--- src/rtl/nes_poll_scheduler.sv ---
`default_nettype none
// ============================================================================
// Module   : nes_poll_scheduler
// Purpose  : Drives the shared NES controller bus (latch + shift clock) for
//            two controller ports wired in parallel. Both data lines are
//            shifted in during the same bus transaction. The block publishes
//            an active-high button snapshot, press-edge vectors and a
//            presence mask with a one-cycle valid strobe.
// Ports    : clk, reset_n (async, active-low)
//            poll_req            - request one poll (level or pulse)
//            nes_data0/1         - serial data, active-low (0 = pressed)
//            nes_latch, nes_clk  - shared controller bus outputs
//            buttons0/1          - active-high button state (bit0 A .. bit7 right)
//            pressed0/1          - 0->1 button edges of the latest snapshot
//            present             - bit n set when a controller is detected on port n
//            snap_valid          - one-cycle strobe for a new snapshot
//            busy                - poll in progress
// Config   : NES_AUTOPOLL_EN - when defined, a free-running timer issues a
//            poll request every POLL_PERIOD clk cycles.
// Revision : 1.0 - initial release
// ============================================================================
module nes_poll_scheduler #(
  parameter int unsigned LATCH_CYCLES    = 600,
  parameter int unsigned HALF_BIT_CYCLES = 300,
  parameter int unsigned POLL_PERIOD     = 833333
) (
  input  logic       clk,
  input  logic       reset_n,
  input  logic       poll_req,
  input  logic       nes_data0,
  input  logic       nes_data1,
  output logic       nes_latch,
  output logic       nes_clk,
  output logic [7:0] buttons0,
  output logic [7:0] buttons1,
  output logic [7:0] pressed0,
  output logic [7:0] pressed1,
  output logic [1:0] present,
  output logic       snap_valid,
  output logic       busy
);

  localparam int unsigned CNT_MAX = (LATCH_CYCLES > HALF_BIT_CYCLES) ? LATCH_CYCLES : HALF_BIT_CYCLES;
  localparam int unsigned CW      = (CNT_MAX > 1) ? $clog2(CNT_MAX) : 1;
  localparam logic [CW-1:0] LATCH_LAST = CW'(LATCH_CYCLES - 1);
  localparam logic [CW-1:0] HALF_LAST  = CW'(HALF_BIT_CYCLES - 1);

  typedef enum logic [2:0] {
    S_IDLE     = 3'd0,
    S_LATCH    = 3'd1,
    S_WAIT_A   = 3'd2,
    S_SHIFT_HI = 3'd3,
    S_SHIFT_LO = 3'd4,
    S_PUBLISH  = 3'd5
  } state_t;

  state_t          state, state_next;
  logic [CW-1:0]   cnt, cnt_next;
  logic [2:0]      bit_cnt, bit_cnt_next;
  logic            pending, pending_next;
  logic [1:0]      sync0, sync1;
  logic [7:0]      samp0, samp1;
  logic            req;
  logic            sample_a;
  logic            sample_bit;
  logic [7:0]      new_btn0, new_btn1;

  // --------------------------------------------------------------------------
  // Optional autopoll timer
  // --------------------------------------------------------------------------
  logic auto_req;
`ifdef NES_AUTOPOLL_EN
  localparam int unsigned TW = (POLL_PERIOD > 1) ? $clog2(POLL_PERIOD) : 1;
  localparam logic [TW-1:0] TMR_LAST = TW'(POLL_PERIOD - 1);
  logic [TW-1:0] tmr;

  // Free-running; deliberately not resynchronised by poll_req.
  assign auto_req = (tmr == TMR_LAST);

  always_ff @(posedge clk or negedge reset_n) begin
    if (!reset_n) begin
      tmr <= '0;
    end else if (auto_req) begin
      tmr <= '0;
    end else begin
      tmr <= tmr + TW'(1);
    end
  end
`else
  assign auto_req = 1'b0;
`endif

  assign req = poll_req | auto_req;

  // --------------------------------------------------------------------------
  // Data line synchronisers (idle level is high = not pressed)
  // --------------------------------------------------------------------------
  always_ff @(posedge clk or negedge reset_n) begin
    if (!reset_n) begin
      sync0 <= 2'b11;
      sync1 <= 2'b11;
    end else begin
      sync0 <= {sync0[0], nes_data0};
      sync1 <= {sync1[0], nes_data1};
    end
  end

  // --------------------------------------------------------------------------
  // FSM state register
  // --------------------------------------------------------------------------
  always_ff @(posedge clk or negedge reset_n) begin
    if (!reset_n) begin
      state   <= S_IDLE;
      cnt     <= '0;
      bit_cnt <= 3'd0;
      pending <= 1'b0;
    end else begin
      state   <= state_next;
      cnt     <= cnt_next;
      bit_cnt <= bit_cnt_next;
      pending <= pending_next;
    end
  end

  // --------------------------------------------------------------------------
  // FSM next-state logic
  // --------------------------------------------------------------------------
  always_comb begin
    state_next   = state;
    cnt_next     = cnt;
    bit_cnt_next = bit_cnt;
    pending_next = pending;
    case (state)
      S_IDLE: begin
        cnt_next = '0;
        if (req || pending) begin
          state_next   = S_LATCH;
          pending_next = 1'b0;
        end
      end
      S_LATCH: begin
        if (req) pending_next = 1'b1;
        if (cnt == LATCH_LAST) begin
          cnt_next   = '0;
          state_next = S_WAIT_A;
        end else begin
          cnt_next = cnt + CW'(1);
        end
      end
      S_WAIT_A: begin
        if (req) pending_next = 1'b1;
        if (cnt == HALF_LAST) begin
          cnt_next     = '0;
          bit_cnt_next = 3'd1;
          state_next   = S_SHIFT_HI;
        end else begin
          cnt_next = cnt + CW'(1);
        end
      end
      S_SHIFT_HI: begin
        if (req) pending_next = 1'b1;
        if (cnt == HALF_LAST) begin
          cnt_next   = '0;
          state_next = S_SHIFT_LO;
        end else begin
          cnt_next = cnt + CW'(1);
        end
      end
      S_SHIFT_LO: begin
        if (req) pending_next = 1'b1;
        if (cnt == HALF_LAST) begin
          cnt_next = '0;
          if (bit_cnt == 3'd7) begin
            state_next = S_PUBLISH;
          end else begin
            bit_cnt_next = bit_cnt + 3'd1;
            state_next   = S_SHIFT_HI;
          end
        end else begin
          cnt_next = cnt + CW'(1);
        end
      end
      S_PUBLISH: begin
        cnt_next = '0;
        // A held flag is consumed here (any request this cycle is absorbed);
        // otherwise a request on this cycle is remembered for IDLE.
        if (pending) begin
          state_next   = S_LATCH;
          pending_next = 1'b0;
        end else begin
          state_next   = S_IDLE;
          pending_next = req;
        end
      end
      default: begin
        state_next   = S_IDLE;
        cnt_next     = '0;
        bit_cnt_next = 3'd0;
        pending_next = 1'b0;
      end
    endcase
  end

  // --------------------------------------------------------------------------
  // Serial sampling
  // --------------------------------------------------------------------------
  // Bit 0 (A) is valid as soon as the latch is released; later bits are
  // taken at the end of the clock-high phase, long after the controller
  // shifted on the rising edge.
  assign sample_a   = (state == S_WAIT_A)   && (cnt == '0);
  assign sample_bit = (state == S_SHIFT_HI) && (cnt == HALF_LAST);

  always_ff @(posedge clk or negedge reset_n) begin
    if (!reset_n) begin
      samp0 <= 8'h00;
      samp1 <= 8'h00;
    end else if (sample_a) begin
      samp0[0] <= sync0[1];
      samp1[0] <= sync1[1];
    end else if (sample_bit) begin
      samp0[bit_cnt] <= sync0[1];
      samp1[bit_cnt] <= sync1[1];
    end
  end

  // An all-zero capture means the line is stuck low: no controller plugged in.
  assign new_btn0 = (|samp0) ? ~samp0 : 8'h00;
  assign new_btn1 = (|samp1) ? ~samp1 : 8'h00;

  // --------------------------------------------------------------------------
  // Registered outputs (one cycle behind the state decode)
  // --------------------------------------------------------------------------
  always_ff @(posedge clk or negedge reset_n) begin
    if (!reset_n) begin
      nes_latch  <= 1'b0;
      nes_clk    <= 1'b0;
      busy       <= 1'b0;
      snap_valid <= 1'b0;
      buttons0   <= 8'h00;
      buttons1   <= 8'h00;
      pressed0   <= 8'h00;
      pressed1   <= 8'h00;
      present    <= 2'b00;
    end else begin
      nes_latch  <= (state == S_LATCH);
      nes_clk    <= (state == S_SHIFT_HI);
      busy       <= (state != S_IDLE);
      snap_valid <= (state == S_PUBLISH);
      if (state == S_PUBLISH) begin
        buttons0 <= new_btn0;
        buttons1 <= new_btn1;
        pressed0 <= new_btn0 & ~buttons0;
        pressed1 <= new_btn1 & ~buttons1;
        present  <= {|samp1, |samp0};
      end
    end
  end

endmodule
`default_nettype wire

--- config.mk ---
export PLATFORM = ihp-sg13g2
export DESIGN_NAME = nes_poll_scheduler
export DESIGN_NICKNAME = d
export VERILOG_FILES = /design/src/rtl/nes_poll_scheduler.sv
export SDC_FILE = /design/constraint.sdc
export NUM_CORES = 1
export LEC_CHECK = 0
export BUFFER_PORTS_ARGS = -buffer_cell sg13g2_buf_4
export CAP_MARGIN = 20
export CORE_UTILIZATION = 57
export DETAILED_ROUTE_END_ITERATION = 16
export PLACE_DENSITY = 0.92
export SYNTH_ARGS = -nofsm -noshare
export SYNTH_HDL_FRONTEND = slang
export SYNTH_SLANG_ARGS = --single-unit
--- constraint.sdc ---
create_clock -name clk -period 1.7 [get_ports clk]
set_input_delay 0.17 -clock clk [delete_from_list [all_inputs] [get_ports clk]]
set_output_delay 0.17 -clock clk [all_outputs]
set_load 0.05 [all_outputs]
==> impl_metrics.tcl, run 1 <==
set metrics [dict create \
    start_util_pct 59.0 \
    postSynthCellCount 302 \
    status "complete, but fails checks" \
    track_usage_pct 7.64 \
    syn_avg_cell_area_sq_um 19.4 \
    num_rows 26 \
    taps 0 \
    cpMaxStageDelayCell "or4_1" \
    critPathMaxStageDelay_ns 0.27 \
    nFillCells 423 \
    dieArea_sq_mm 0.0186 \
    cp-end-kind "flop" \
    drtIter0Drc 219 \
    die_width_um 136 \
    regArea_sq_mm 0.00367 \
    powerDensity_mw_per_mm2 508 \
    layout.cells.non_filler 386 \
    cp.depth 6 \
    post-route-period-util_pct 87.2 \
    wl_per_cell_um 25.2 \
    timing.max_cap.violations 0 \
    cts_buffers 17 \
    period_minus_slack_ns 1.48 \
    crit_fanout 8 \
    min_delay_path_depth 4 \
    use_metal4_pct 0 \
    dp_slack_ns 0.261 \
    yosysWarnings 1 \
    htree_levels 4 \
    ios 43 \
    finalPower_mw 3.57 \
    max_freq_ghz 0.674 \
    critPathArrivalTime_ns 1.68 \
    syn_area_sq_mm 0.00585 \
    worstSkewPairLatency_ns 0.33 \
    fin_util_pct 70.9 \
    slew_viol_final 0 \
    path_clk_slew_ns 0.03 \
    rr_worst_depth 6 \
    grt_max_degree 17 \
    tightestPinTransition_ns 0.397 \
    n_antenna_cell 0 \
    critPathLaunchType "flop" \
    fin_ws_ns 0.217 \
    critPathBufInv 1 \
    netlist-cell-type-count 29 \
    clockRootBuffer "buf_4" \
    grt_pass1_wl_um 15600 \
    use_metal2_pct 20.9 \
    syn2layout_area_growth_pct 20.0 \
    final_area_sq_mm 0.00702 \
    hold_viol 0 \
    max-slew-margin-rel_pct 84.2 \
    ir_worst_vdd_uv 3260 \
    hold_ws_ns 0.107 \
    critPathTopFamily "simple AND/OR/NAND/NOR gates" \
    crit_type "flop to flop" \
    hpwl_um 7380 \
    seq_area_frac_synth_pct 62.8 \
    fin_tns_setup_ns 0 \
    busiest_layer "Metal2" \
    postCtsSetupRepairBufs 0 \
    final-setup-viol-count 0 \
    min_path_type "input port to flop" \
    p_leak_nw 234 \
    first_global_vias 2394 \
    vias 2507 \
    drc_errors 0 \
    fin_skew_ns 0.00587 \
    grt_remaining_overflow 0 \
    fanout_violations 1 \
    use_metal3_pct 10.9 \
    dpl.cell_count 361 \
    synth_seq_cells 75 \
    synth_nets 307 \
    drtPass1Iterations 4 \
    port_buffers 42 \
    antenna_found_initial 0 \
    coreArea_sq_mm 0.00991 \
    die_h_um 136 \
    final_cell_mix "dfrbpq_1, buf_4, nand2_1, o21ai_1, buf_1" \
    nNetsFinal 388 \
    place_area_sq_mm 0.00655 \
    cp_cell_sequence "or4_1 > nor4_2 > buf_2 > nand4_1 > nand2_1 > o21ai_1" \
    multi_input_area_sq_mm 0.00198 \
    viasPerCell 6.49 \
    final_antenna_net_count 0 \
    drive_gt1_share_pct 16.1 \
    clock_sink_count 75 \
    cts_tree "built" \
    critPathRequiredTime_ns 1.90 \
    violations "fanout limit" \
    gp_congestion 0.462 \
    finalWirelength_um 9720 \
    rrSetupSlack_ns 0.22 \
    clockBufferDepth 2 \
    rsz0062_at_grt "false" \
    layout_commonest_cell "dfrbpq_1" \
]
## final cells by class
class	instances	share of cell area, %
clock inverters	5	0.388
multi-input cells	201	28.2
clock buffers	17	5.58
inverters	14	1.09
repair buffers	74	12.4
flip-flops and latches	75	52.3
## path summary, 6_finish.rpt
path	from	endpoint
worst max-delay path	cnt[4]$_DFF_PN0_	samp1[2]$_DFFE_PN0P_
worst min-delay path	poll_req	pending$_DFFE_PN0P_
worst max register to register	cnt[4]$_DFF_PN0_	samp1[2]$_DFFE_PN0P_
worst min register to register	sync1[0]$_DFF_PN1_	sync1[1]$_DFF_PN1_
max in group asynchronous	reset_n	buttons0[5]$_DFFE_PN0P_
min in group asynchronous	reset_n	samp1[7]$_DFFE_PN0P_
## cells by family after synthesis
group | after synthesis | share of synthesized area (%)
AND/OR/NAND/NOR | 119 | 18.2
flip-flops | 75 | 62.8
AO/OA/AOI/OAI | 68 | 12.0
buffers and inverters | 26 | 3.32
XOR/XNOR | 11 | 2.73
multiplexers | 3 | 0.931
## cells in the mapped netlist
master	n	area (sq um)
a21oi_1	10	90.7
nand3_1	7	63.5
mux2_1	3	54.4
xnor2_1	4	58.1
nor3_1	19	172
nor4_2	1	21.8
dfrbpq_1	75	3670
buf_1	6	43.5
nand4_1	7	76.2
buf_4	1	14.5
buf_2	4	36.3
nand3b_1	1	12.7
a22oi_1	3	32.5
buf_8	1	23.6
nor2b_1	6	54.4
or4_1	3	43.5
a21o_1	21	267
a221oi_1	1	14.5
o21ai_1	33	299
nand2_1	37	269
and3_1	1	12.7
and2_1	7	63.5
or2_1	2	18.1
nor4_1	4	43.5
or4_2	1	16.3
xor2_1	7	102
and4_1	4	58.1
inv_1	14	76.2
nor2_1	19	138
## tightest hold or removal path: cells and delay by family
kind	cells	cell delay, ns
AOI/OAI and AO/OA	1	0.03
buffers and inverters	1	0.05
and+or+nand+nor	2	0.14
## report_power, final
part	total (mW)	internal, mW	switching (mW)
clock network	1.17	0.717	0.449
logic	0.0378	0.0131	0.0247
registers	2.37	2.36	0.00379
total	3.57	3.09	0.477
## per-layer routing
| layer | vias up | routed length, um | share of wire [%] |
|---|---|---|---|
| Metal2 | 1170 | 5400 | 56 |
| Metal1 | 1281 | - | - |
| Metal3 | 56 | 4000 | 41 |
| Metal5 | - | 0 | 0 |
| Metal4 | 0 | 314 | 3.2 |
## registers in the layout (all words and copies together) (netlist names)
register	flops
present	2
nes_latch	1
samp1	8
busy	1
snap_valid	1
nes_clk	1
sync1	2
pressed0	8
buttons1	8
pressed1	8
state	3
pending	1
sync0	2
samp0	8
cnt	10
bit_cnt	3
buttons0	8
## what timing repair did
item                                   in CTS  in global routing
hold buffers                                2                  1
gates resized for setup                     0                  0
setup endpoints to repair                   0                  0
endpoints found under the hold margin       2                  1
Note: power is estimated with default switching activity, not from simulation.
==> run 2: changes to the inputs <==
--- a/config.mk
+++ b/config.mk
@@ -5,11 +5,13 @@
 export SDC_FILE = /design/constraint.sdc
 export NUM_CORES = 1
 export LEC_CHECK = 0
+export ABC_AREA = 0
 export BUFFER_PORTS_ARGS = -buffer_cell sg13g2_buf_4
 export CAP_MARGIN = 20
 export CORE_UTILIZATION = 57
 export DETAILED_ROUTE_END_ITERATION = 16
 export PLACE_DENSITY = 0.92
+export RECOVER_POWER = 25
 export SYNTH_ARGS = -nofsm -noshare
 export SYNTH_HDL_FRONTEND = slang
 export SYNTH_SLANG_ARGS = --single-unit
==> run 2 against run 1 <==
The run still ends with fanout limit unresolved. Hold slack improved by 0.0029 ns. Sequential share of layout area increased by 0.71 points. Die area unchanged. Critical path depth unchanged. Sequential power about the same. Cell count unchanged. Clock skew decreased by 0.00085 ns. Combinational power decreased by 4%. Global-route usage unchanged. Largest cell class unchanged. Largest power group unchanged.
==> impl_metrics.tcl, run 2 (synthesized netlist as in run 1, its figures left out) <==
set metrics [dict create \
    status "complete, but fails checks" \
    violations "fanout limit" \
    clockRootBuffer "buf_4" \
    grt_remaining_overflow 0 \
    syn2layout_area_growth_pct 18.4 \
    min_path_type "input port to flop" \
    nNetsFinal 388 \
    die_width_um 136 \
    vias 2498 \
    hold_ws_ns 0.110 \
    grt_pass1_wl_um 15600 \
    taps 0 \
    clockBufferDepth 2 \
    drc_errors 0 \
    drtPass1Iterations 4 \
    final_cell_mix "dfrbpq_1, buf_1, nand2_1, o21ai_1, buf_4" \
    critPathRequiredTime_ns 1.90 \
    fin_skew_ns 0.00502 \
    hold_viol 0 \
    antenna_found_initial 0 \
    largest_reg_flops 10 \
    port_buffers 42 \
    wl_per_cell_um 25.2 \
    top_register "cnt" \
    grt_max_degree 17 \
    num_rows 26 \
    start_util_pct 59.0 \
    cts_buffers 17 \
    dieArea_sq_mm 0.0186 \
    ios 43 \
    critPathArrivalTime_ns 1.68 \
    worstSkewPairLatency_ns 0.33 \
    fin_ws_ns 0.217 \
    hpwl_um 7380 \
    slew_viol_final 0 \
    place_area_sq_mm 0.00655 \
    powerDensity_mw_per_mm2 515 \
    crit_type "flop to flop" \
    die_h_um 136 \
    crit_fanout 8 \
    n_antenna_cell 0 \
    cts_resized 0 \
    dp_slack_ns 0.261 \
    fin_tns_setup_ns 0 \
    final_antenna_net_count 0 \
    p_leak_nw 236 \
    gp_congestion 0.462 \
    post-route-period-util_pct 87.2 \
    final-setup-viol-count 0 \
    tightestPinTransition_ns 0.400 \
    cp-end-kind "flop" \
    final_area_sq_mm 0.00693 \
    layout.cells.non_filler 386 \
    first_global_vias 2394 \
    critPathLaunchType "flop" \
    clock_sink_count 75 \
    max-slew-margin-rel_pct 84.1 \
    timing.max_cap.violations 0 \
    nFillCells 434 \
    dpl.cell_count 361 \
    track_usage_pct 7.64 \
    period_minus_slack_ns 1.48 \
    viasPerCell 6.47 \
    rsz0062_at_grt "false" \
    drtIter0Drc 218 \
    cts_tree "built" \
    ir_worst_vdd_uv 3350 \
    layout_commonest_cell "dfrbpq_1" \
    coreArea_sq_mm 0.00991 \
    drive_gt1_share_pct 12.2 \
    postCtsSetupRepairBufs 0 \
    finalWirelength_um 9740 \
    fanout_violations 1 \
    path_clk_slew_ns 0.03 \
    max_freq_ghz 0.674 \
    htree_levels 4 \
]
==> run 2: worst paths after layout <==
check / from / end / slack [ns] / cells after the start
worst max-delay path: cnt[4]$_DFF_PN0_ / samp1[2]$_DFFE_PN0P_ / 0.22 / 6
worst min-delay path: poll_req / pending$_DFFE_PN0P_ / 0.11 / 4
worst max register to register: cnt[4]$_DFF_PN0_ / samp1[2]$_DFFE_PN0P_ / 0.22 / 6
worst min register to register: sync1[0]$_DFF_PN1_ / sync1[1]$_DFF_PN1_ / 0.19 / 0
max in group asynchronous: reset_n / buttons0[5]$_DFFE_PN0P_ / 0.75 / 4
min in group asynchronous: reset_n / samp1[7]$_DFFE_PN0P_ / 0.42 / 2
==> run 2: stage by stage <==
stage	utilization [%]	power (mW)
after floorplan	-	2.39
after global placement	66.2	2.42
after detailed placement	66.2	2.42
after CTS	70.7	3.59
after global routing	69.9	3.66
final	69.9	3.57
==> run 2: area by class of cell <==
type	count	area (sq um)	area share [%]
repair buffers	74	777	11.2
clock buffers	17	392	5.66
inverters	14	76.2	1.10
multi-input cells	201	1980	28.6
clock inverters	5	27.2	0.393
flip-flops and latches	75	3670	53.0
==> run 2: layer usage <==
layer | global-route usage [%] | wire length [um] | vias up
Metal1 | - | - | 1280
Metal5 | 0 | 11 | -
Metal3 | 10.9 | 3990 | 66
Metal4 | 0 | 405 | 2
Metal2 | 20.9 | 5330 | 1150
==> run 2: report_power, final <==
group / total, mW / switching, mW / internal (mW)
registers: 2.37 / 0.00378 / 2.36
clock network: 1.16 / 0.446 / 0.716
logic: 0.0364 / 0.0244 / 0.0120
==> run 2: repair_timing <==
| action | 4_1_cts | 5_1_grt |
|---|---|---|
| hold buffers | 2 | 1 |
| hold endpoints to repair | 2 | 1 |
| setup endpoints to repair | 0 | 0 |
==> run 2: worst max-delay path: stages, from the launching register on <==
cell and delay, ns:
dfrbpq_1 0.22, or4_1 0.27, nor4_2 0.24, buf_2 0.19, nand4_1 0.26, nand2_1 0.11, o21ai_1 0.06
